### config.mk
export PLATFORM = ihp-sg13g2
export DESIGN_NAME = mac_inverse_div
export DESIGN_NICKNAME = d
export VERILOG_FILES = /design/src/rtl/mac_inverse_div.sv
export SDC_FILE = /design/constraint.sdc
export NUM_CORES = 1
export LEC_CHECK = 0
export BUFFER_PORTS_ARGS = -buffer_cell sg13g2_buf_4
export CORE_UTILIZATION = 25
export DETAILED_ROUTE_END_ITERATION = 6
export HOLD_SLACK_MARGIN = 0.15
export MAX_ROUTING_LAYER = Metal4
export PLACE_DENSITY = 0.5
export REMOVE_ABC_BUFFERS = 1
export SETUP_SLACK_MARGIN = 0.05
export SLEW_MARGIN = 20
export SYNTH_ARGS = -nofsm -noshare
export SYNTH_HDL_FRONTEND = slang
export SYNTH_SLANG_ARGS = --single-unit
### constraint.sdc
create_clock -name clk -period 2.6 [get_ports clk]
set_clock_uncertainty 0.1 [all_clocks]
set_input_delay 0.39 -clock clk [delete_from_list [all_inputs] [get_ports clk]]
set_output_delay 0.39 -clock clk [all_outputs]
set_load 0.005 [all_outputs]
### src/rtl/mac_inverse_div.sv
// rtl/mac_inverse_div.sv - recovers A and remainder from a MAC result D = A*B + C
// Multi-cycle restoring divider computing (D-C)/B with a start/busy/done handshake.
module mac_inverse_div #(
    parameter int Width = 8
) (
    input  logic               clk,
    input  logic               reset,
    input  logic               start,
    input  logic [2*Width-1:0] D_IN,
    input  logic [Width-1:0]   B4,
    input  logic [Width-1:0]   C4,
    output logic               busy,
    output logic               done,
    output logic [Width-1:0]   A_OUT,
    output logic [Width-1:0]   R_OUT,
    output logic [1:0]         err
);
    localparam int CW = (Width > 1) ? $clog2(Width) : 1;

    localparam logic [1:0] ERR_OK   = 2'd0;
    localparam logic [1:0] ERR_DIVZ = 2'd1;
    localparam logic [1:0] ERR_NEG  = 2'd2;
    localparam logic [1:0] ERR_OVF  = 2'd3;

    typedef enum logic [1:0] {
        S_IDLE,
        S_SUB,
        S_DIV,
        S_DONE
    } state_t;

    state_t state, state_nxt;

    logic [2*Width-1:0] d_r;
    logic [Width-1:0]   b_r;
    logic [Width-1:0]   c_r;
    logic [Width-1:0]   rem_r;
    logic [Width-1:0]   lo_r;
    logic [CW-1:0]      cnt_r;
    logic [1:0]         err_r;

    logic [2*Width:0]   diff;
    logic [1:0]         sub_err;
    logic [Width:0]     trial;
    logic               trial_ge;
    logic [Width-1:0]   trial_sub;

    assign diff = {1'b0, d_r} - {{(Width+1){1'b0}}, c_r};

    always_comb begin
        sub_err = ERR_OK;
        if (b_r == '0)
            sub_err = ERR_DIVZ;
        else if (diff[2*Width])
            sub_err = ERR_NEG;
        else if (diff[2*Width-1:Width] >= b_r)
            sub_err = ERR_OVF;
    end

    // lo_r shifts dividend bits out at the top and quotient bits in at the bottom
    assign trial     = {rem_r, lo_r[Width-1]};
    assign trial_ge  = trial >= {1'b0, b_r};
    assign trial_sub = trial[Width-1:0] - b_r;

    always_ff @(posedge clk or posedge reset) begin
        if (reset)
            state <= S_IDLE;
        else
            state <= state_nxt;
    end

    always_comb begin
        state_nxt = state;
        busy      = 1'b0;
        case (state)
            S_IDLE: if (start) state_nxt = S_SUB;
            S_SUB: begin
                busy      = 1'b1;
                state_nxt = (sub_err != ERR_OK) ? S_DONE : S_DIV;
            end
            S_DIV: begin
                busy = 1'b1;
                if (cnt_r == '0) state_nxt = S_DONE;
            end
            S_DONE: state_nxt = S_IDLE;
            default: state_nxt = S_IDLE;
        endcase
    end

    always_ff @(posedge clk or posedge reset) begin
        if (reset) begin
            d_r   <= '0;
            b_r   <= '0;
            c_r   <= '0;
            rem_r <= '0;
            lo_r  <= '0;
            cnt_r <= '0;
            err_r <= ERR_OK;
            done  <= 1'b0;
            A_OUT <= '0;
            R_OUT <= '0;
            err   <= ERR_OK;
        end else begin
            done <= (state == S_DONE);
            case (state)
                S_IDLE: begin
                    if (start) begin
                        d_r <= D_IN;
                        b_r <= B4;
                        c_r <= C4;
                    end
                end
                S_SUB: begin
                    err_r <= sub_err;
                    cnt_r <= CW'(Width - 1);
                    if (sub_err != ERR_OK) begin
                        rem_r <= '0;
                        lo_r  <= '0;
                    end else begin
                        rem_r <= diff[2*Width-1:Width];
                        lo_r  <= diff[Width-1:0];
                    end
                end
                S_DIV: begin
                    rem_r <= trial_ge ? trial_sub : trial[Width-1:0];
                    lo_r  <= {lo_r[Width-2:0], trial_ge};
                    cnt_r <= cnt_r - 1'b1;
                end
                S_DONE: begin
                    A_OUT <= lo_r;
                    R_OUT <= rem_r;
                    err   <= err_r;
                end
                default: ;
            endcase
        end
    end
endmodule

==> results of run 1 <==
-- placed cells by master (no fill, tap or decap), types with 4 or more instances in the layout --
cell type      instances
a21o_1                 7
a21oi_1               21
a221oi_1              15
a22oi_1               19
and2_1                 8
buf_1                 41
buf_16                16
buf_2                  4
buf_4                 55
dfrbpq_1              74
dlygate4sd3_1         16
inv_1                 29
mux2_1                48
nand2_1               38
nand2b_1              14
nand3_1               10
nand3b_1               8
nor2_1                20
nor2b_1               23
nor3_1                 9
nor4_1                 6
o21ai_1               40
or2_1                  4
or3_1                  6
xnor2_1               18
xor2_1                 8
-- routing by layer --
layer	track usage [%]	part of all wire, %
Metal5	-	0
Metal4	0	0.64
Metal2	11.2	50
Metal3	8.62	49
-- worst min-delay path by stage --
stage	from	endpoint	slack [ns]
after detailed placement	R_OUT[0]	R_OUT[0]	0.18
after global routing	C4[2]	c_r[2]	0.15
after CTS	D_IN[5]	d_r[5]	0.17
after floorplan	R_OUT[0]	R_OUT[0]	0.17
after global placement	R_OUT[6]	R_OUT[6]	0.18
final	C4[2]	c_r[2]	0.18
-- worst reg2reg max path: stages (launching register included) --
cell,delay [ns]
dfrbpq_1,0.21
nor2b_1,0.13
or3_1,0.13
nand3_1,0.23
a21oi_2,0.20
buf_1,0.11
o21ai_1,0.05
a21o_1,0.12
a221oi_1,0.15
buf_2,0.13
o21ai_1,0.07
a21o_1,0.20
buf_2,0.16
buf_1,0.11
o21ai_1,0.09
-- through the flow --
step | util [%] | std cells | instance area [um2] | hold WS [ns] | setup slack, ns
3_3_place_gp | 28.0 | 528 | 8630 | 0.180 | 0.407
3_5_place_dp | 28.0 | 528 | 8630 | 0.182 | 0.299
5_1_grt | 31.6 | 574 | 9730 | 0.152 | 0.0480
2_1_floorplan | - | 435 | 7550 | 0.170 | 0.614
6_report | 31.6 | 574 | 9730 | 0.184 | 0.288
4_1_cts | 30.6 | 551 | 9410 | 0.165 | 0.271
-- logic make-up after synthesis --
family | share of synthesized area (%)
muxes | 11.3
and+or+nand+nor | 17.9
AOI/OAI and AO/OA | 14.0
DFF | 45.9
buffers and inverters | 6.15
xor gates and xnor gates | 4.77
-- state kept, by name (all words and copies together), names as in the netlist --
signal	count
d_r	16
A_OUT	8
R_OUT	8
b_r	8
c_r	8
lo_r	8
rem_r	8
cnt_r	3
err	2
err_r	2
state	2
done	1
-- timing repair --
item	4_1_cts	5_1_grt
gates resized for setup	0	0
setup buffers	0	7
hold endpoints to repair	0	16
hold buffers	0	16
setup endpoints to repair	0	10
-- final cells by class --
type                    count  area share (%)
clock buffers              17            7.70
clock inverters             6           0.336
inverters                  24            1.36
multi-input cells         337            39.0
flip-flops and latches     74            37.3
repair buffers            116            14.3
==> out/results.txt, run 1 <==
run status = finished, violations left
failing checks = max-fanout violations
GRT Resource Usage Total = 6.79%
Final Slew Violations = 0
Buffers on Ports = 54
critical path data arrival time = 2.37 ns
Main synth FF type = dfrbpq_1
Final min period = 2.31 ns
Crit Path Category = reg2reg
relative slew slack = 85.2%
nets = 605
Clock Tree Buf Depth = 2
Post-Synthesis Cells = 466
CTS Sinks = 74
Critical Path RT = 2.66 ns
H-tree depth = 4
clock root cell = buf_8
Final period util = 88.9%
R2R Path End = lo_r[5]
Mean Syn Cell Area = 17.0 um2
largest net degree at the start of global routing = 17
top-count cell post-synth = dfrbpq_1
Metal2 Wirelength = 7.98 mm
CORE AREA = 30800 um2
via count = 3572
max-fanout violation count = 1
synth-to-layout area growth = 23.0%
MaxCap Viol Count = 0
Die Y = 213 um
initial antenna violation count = 0
Fillers = 2016
Detail Route Metal4 WL = 102 um
slew at the pin closest to its max-slew limit = 0.372 ns
vias in the first global route = 3798
flop-to-flop setup slack = 0.29 ns
critical path depth = 14
clk slew on worst S/H paths = 0.03 ns
Register Area = 3630 um2
DPL Wire Length = 12.7 mm
drt initial violations = 164
critical register-to-register path startpoint = d_r[2]
CTS tree = done
most used cell, CP = o21ai_1
DR pass1 iterations = 4
worst path bufs/invs = 4
critical path cell sequence = nor2b_1 -> or3_1 -> nand3_1 -> a21oi_2 -> buf_1 -> o21ai_1 -> a21o_1 -> a221oi_1 -> buf_2 -> o21ai_1 -> a21o_1 -> buf_2 -> buf_1 -> o21ai_1
die area = 45300 um2
CP delay by family, top = compound AO/OA/AOI/OAI gates
Initial Utilization = 25.7%
Worst Reg2Reg Path Length in Cells = 14
WL Metal3 = 7.75 mm
Max FO, Critical Path = 8
clock latency on the worst-skew pair = 0.30 ns
GR Overflow Total = 0
sum of negative setup slack = 0 ns
sequential element share of the synthesized area = 45.9%
top cells by area, synth = dfrbpq_1 (46%), mux2_1 (11%), o21ai_1 (4.6%)
worst min-delay path class = in2reg
Routability Congestion = 0.600
Setup crit start = d_r[2]
area leader, netlist = dfrbpq_1
Remaining DRCs = 0
vias per std cell = 6.22
final setup violation count = 0
diode count = 0
CTS Buf Count = 17
CP max stage cell = nand3_1
Core Rows = 46
Synth warnings = 1
wire per inst = 27.6 um
Yosys top cell area share = 45.9%
Post-Route WL = 15.8 mm
Critical Path Sink Type = register
post-synthesis cell type count = 37
ratio of cells with drive above 1 in the final layout = 15.2%
leading cell types by count after synthesis = dfrbpq_1 (74), mux2_1 (48), o21ai_1 (40)
final hold vios = 0
global-route wire length before repair = 25.2 mm
mapped cell area = 7910 um2
Die W = 213 um
unrepaired setup endpoints after global routing = no
area of the multi-input gates = 3800 um2
FF+latch count, synth = 74
Startpoint Class = register
maximum single-stage delay on the critical path = 0.23 ns
# IOs = 55
Worst Setup EP = lo_r[5]
Hold Path Stages = 2
ANT nets after route = 0
FMAX = 432 MHz
Tap Cells = 0
Power of run 1 is left out: the tool's default activity adds up to more than one toggle a clock period on the data nets, which glitch-free logic cannot reach.
==> run 2: changes to the inputs <==
- CAP_MARGIN: default -> 10
- CORE_UTILIZATION: 25 -> 51
- PLACE_DENSITY: 0.5 -> 0.81
==> out/results.txt, run 2 (synthesis results as in run 1) <==
pre-CTS setup slack = 0.243 ns
H-tree depth = 4
commonest non-fill, non-tap cells in the layout = dfrbpq_1 (74), buf_4 (56), mux2_1 (48), o21ai_1 (40), buf_1 (40)
MaxCap Viol Count = 0
Critical Path RT = 2.71 ns
CTS resizes = 0
FMAX = 439 MHz
max reg flops = 16
design area = 9590 um2
final hold vios = 0
Critical Path Sink Type = register
clock root cell = buf_4
Startpoint Class = register
global-route wire length before repair = 23.4 mm
Final Slew Violations = 0
most used cell, CP = buf_1
CTS Buf Count = 17
Buffers on Ports = 54
Die Y = 160 um
Remaining DRCs = 0
initial antenna violation count = 0
relative slew slack = 86.5%
Die W = 160 um
CTS Sinks = 74
Routability Congestion = 0.596
Core Rows = 32
CP delay by family, top = compound AO/OA/AOI/OAI gates
nets = 616
GR Overflow Total = 0
failing checks = max-fanout violations
commonest non-fill, non-tap cell in the layout = dfrbpq_1
Clock Tree Buf Depth = 2
# IOs = 55
Max FO, Critical Path = 8
synth-to-layout area growth = 21.3%
critical path cell sequence = xor2_1 -> nor3_2 -> nand3_1 -> buf_4 -> a21oi_2 -> buf_1 -> nor3_1 -> nor4_1 -> a221oi_1 -> o21ai_1 -> a21o_1 -> buf_1 -> buf_1 -> a22oi_1
clock latency on the worst-skew pair = 0.33 ns
critical path data arrival time = 2.39 ns
vias in the first global route = 3735
Top reg by flops = d_r
wire per inst = 25.0 um
vias per std cell = 6.40
Final min period = 2.28 ns
Post-Route WL = 14.6 mm
unrepaired setup endpoints after global routing = no
sum of negative setup slack = 0 ns
Tap Cells = 0
die area = 25400 um2
GRT Resource Usage Total = 10.9%
placed cells = 527
diode count = 0
CP max stage cell = dfrbpq_1
Final period util = 87.6%
DPL Wire Length = 11.0 mm
via count = 3742
Crit Path Category = reg2reg
clk slew on worst S/H paths = 0.03 ns
largest net degree at the start of global routing = 17
DR pass1 iterations = 5
final setup violation count = 0
worst min-delay path class = reg2reg
run status = finished, violations left
DP Area = 8610 um2
CORE AREA = 15000 um2
maximum single-stage delay on the critical path = 0.24 ns
CTS tree = done
slew at the pin closest to its max-slew limit = 0.339 ns
worst path bufs/invs = 4
Initial Utilization = 52.8%
ANT nets after route = 0
Final Worst Setup Slack = 0.322 ns
max-fanout violation count = 1
ratio of cells with drive above 1 in the final layout = 14.2%
drt initial violations = 370
Cell Count, Final, Fillers Out = 585
run 2: cell types whose count changed in the layout (fill, tap and decap cells not counted):
cell and change:
buf_16 -16, dlygate4sd3_1 +16, buf_8 +15, buf_2 -4, buf_1 -1, buf_4 +1
run 2: final cells by class:
cell class / instances / area, um2
clock buffer: 17 / 392
timing repair buffer: 127 / 1610
sequential: 74 / 3630
clock inverter: 6 / 32.7
inverter: 24 / 132
fill: 725 / 5390
multi-input combinational: 337 / 3800
run 2: tightest hold or removal path: stages (launching register included):
cell,delay (ns)
dfrbpq_1,0.18
nand2_1,0.04
o21ai_1,0.04
run 2: worst paths after layout:
kind                               start        to  slack (ns)  cells after the start
worst max-delay path              d_r[4]   lo_r[4]        0.32                     14
worst max register to register    d_r[4]   lo_r[4]        0.32                     14
worst min register to register  R_OUT[6]  R_OUT[6]        0.19                      2
worst min-delay path            R_OUT[6]  R_OUT[6]        0.19                      2
max in group asynchronous          reset  R_OUT[5]        1.48                      5
min in group asynchronous          reset    c_r[6]        0.27                      2
run 2: through the flow:
stage                     hold WS [ns]  util, %
after global placement           0.176     57.5
final                            0.186     64.0
after global routing             0.198     64.0
after CTS                        0.152     63.1
after floorplan                  0.170        -
after detailed placement         0.180     57.5
run 2: routing by layer:
layer   routed length (um)  track usage, %
Metal4                 817           0.177
Metal3                6090            11.2
Metal2                7710            21.4
Metal5                   0               -
run 2: what timing repair did:
action                                  4_1_cts  5_1_grt
endpoints found under the hold margin        25        7
endpoints found under the setup margin        0        2
hold buffers                                 25        7
setup buffers                                 0        3
Power of run 2 is left out for the same reason.
==> run 3: changes to the inputs <==
- CORE_MARGIN: default -> 18
==> out/results.txt, run 3 (synthesis results as in run 1) <==
relative slew slack = 88.0%
Cell Count, Final, Fillers Out = 585
Die Y = 161 um
CORE AREA = 15000 um2
CTS resizes = 0
clock latency on the worst-skew pair = 0.34 ns
FMAX = 438 MHz
final setup violation count = 0
vias per std cell = 6.37
nets = 616
Crit Path Category = reg2reg
wire per inst = 24.7 um
clk slew on worst S/H paths = 0.03 ns
hold_ws = 0.188 ns
ANT nets after route = 0
commonest non-fill, non-tap cell in the layout = dfrbpq_1
Register Area = 3630 um2
via count = 3728
global-route wire length before repair = 23.5 mm
Clock Tree Buf Depth = 2
drt initial violations = 298
max-fanout violation count = 1
Final Slew Violations = 0
GRT Resource Usage Total = 11.0%
commonest non-fill, non-tap cells in the layout = dfrbpq_1 (74), buf_4 (57), mux2_1 (48), o21ai_1 (40), buf_1 (39)
ratio of cells with drive above 1 in the final layout = 14.4%
Core Rows = 32
vias in the first global route = 3766
diode count = 0
CTS Sinks = 74
final hold vios = 0
MaxCap Viol Count = 0
Final Worst Setup Slack = 0.315 ns
H-tree depth = 4
Critical Path Sink Type = register
placed cells = 527
Fillers = 735
sum of negative setup slack = 0 ns
Remaining DRCs = 0
Die W = 161 um
CTS tree = done
DR pass1 iterations = 5
area of the multi-input gates = 3800 um2
critical path data arrival time = 2.37 ns
Final min period = 2.29 ns
# IOs = 55
Initial Utilization = 52.8%
worst min-delay path class = reg2reg
unrepaired setup endpoints after global routing = no
run status = finished, violations left
Buffers on Ports = 54
die area = 25800 um2
DPL Wire Length = 10.9 mm
CTS Buf Count = 17
largest net degree at the start of global routing = 17
initial antenna violation count = 0
Critical Path RT = 2.68 ns
failing checks = max-fanout violations
slew at the pin closest to its max-slew limit = 0.301 ns
Max FO, Critical Path = 5
Tap Cells = 0
clock root cell = buf_4
Post-Route WL = 14.4 mm
Top reg by flops = d_r
max reg flops = 16
pre-CTS setup slack = 0.272 ns
Startpoint Class = register
GR Overflow Total = 0
Final period util = 87.9%
Routability Congestion = 0.596
synth-to-layout area growth = 21.4%
## run 3: changes by cell type in the layout (fill, tap and decap cells not counted)
| cell | before | now |
|---|---|---|
| buf_4 | 56 | 57 |
| buf_1 | 40 | 39 |
## run 3: worst paths after layout
check	slack, ns	cells past startpoint	startpoint	end
hold reg to reg	0.19	2	R_OUT[3]	R_OUT[3]
min in group asynchronous	0.42	3	reset	lo_r[1]
max in group asynchronous	1.51	5	reset	d_r[11]
hold / removal	0.19	2	R_OUT[3]	R_OUT[3]
setup / recovery	0.31	12	c_r[5]	rem_r[5]
setup reg to reg	0.31	12	c_r[5]	rem_r[5]
## run 3: layout make-up
cell class,instances,share of cell area (%)
sequential,74,37.8
timing repair buffer,127,16.9
multi-input combinational,337,39.6
clock inverter,6,0.340
clock buffer,17,4.08
inverter,24,1.38
## run 3: critical path, cell delays in order, from the launching register on
cell      delay [ns]
dfrbpq_1        0.20
nor2b_1         0.18
a21oi_1         0.14
a21oi_2         0.13
a21oi_2         0.12
buf_1           0.14
nor3_1          0.14
nor4_1          0.08
a221oi_1        0.26
o21ai_1         0.12
a21o_1          0.17
buf_1           0.13
a221oi_1        0.20
## run 3: routing by layer
| layer | wire (um) | vias up | part of all wire (%) | track usage, % |
|---|---|---|---|---|
| Metal2 | 7740 | 1673 | 54 | 21.0 |
| Metal5 | 0 | - | 0 | - |
| Metal3 | 6110 | 132 | 42 | 11.6 |
| Metal4 | 600 | 0 | 4.2 | 0.247 |
| Metal1 | - | 1923 | - | - |
## run 3: repair_timing
item	4_1_cts	5_1_grt
setup buffers	0	3
hold buffers	30	2
setup endpoints to repair	0	6
endpoints found under the hold margin	30	2
## run 3: metrics by stage
step                instance area [um2]  utilization (%)
floorplan                          7550                -
global placement                   8620             57.5
detailed placement                 8620             57.5
CTS                                9530             63.7
global route                       9600             64.1
finish                             9600             64.1
Power of run 3 is left out for the same reason.
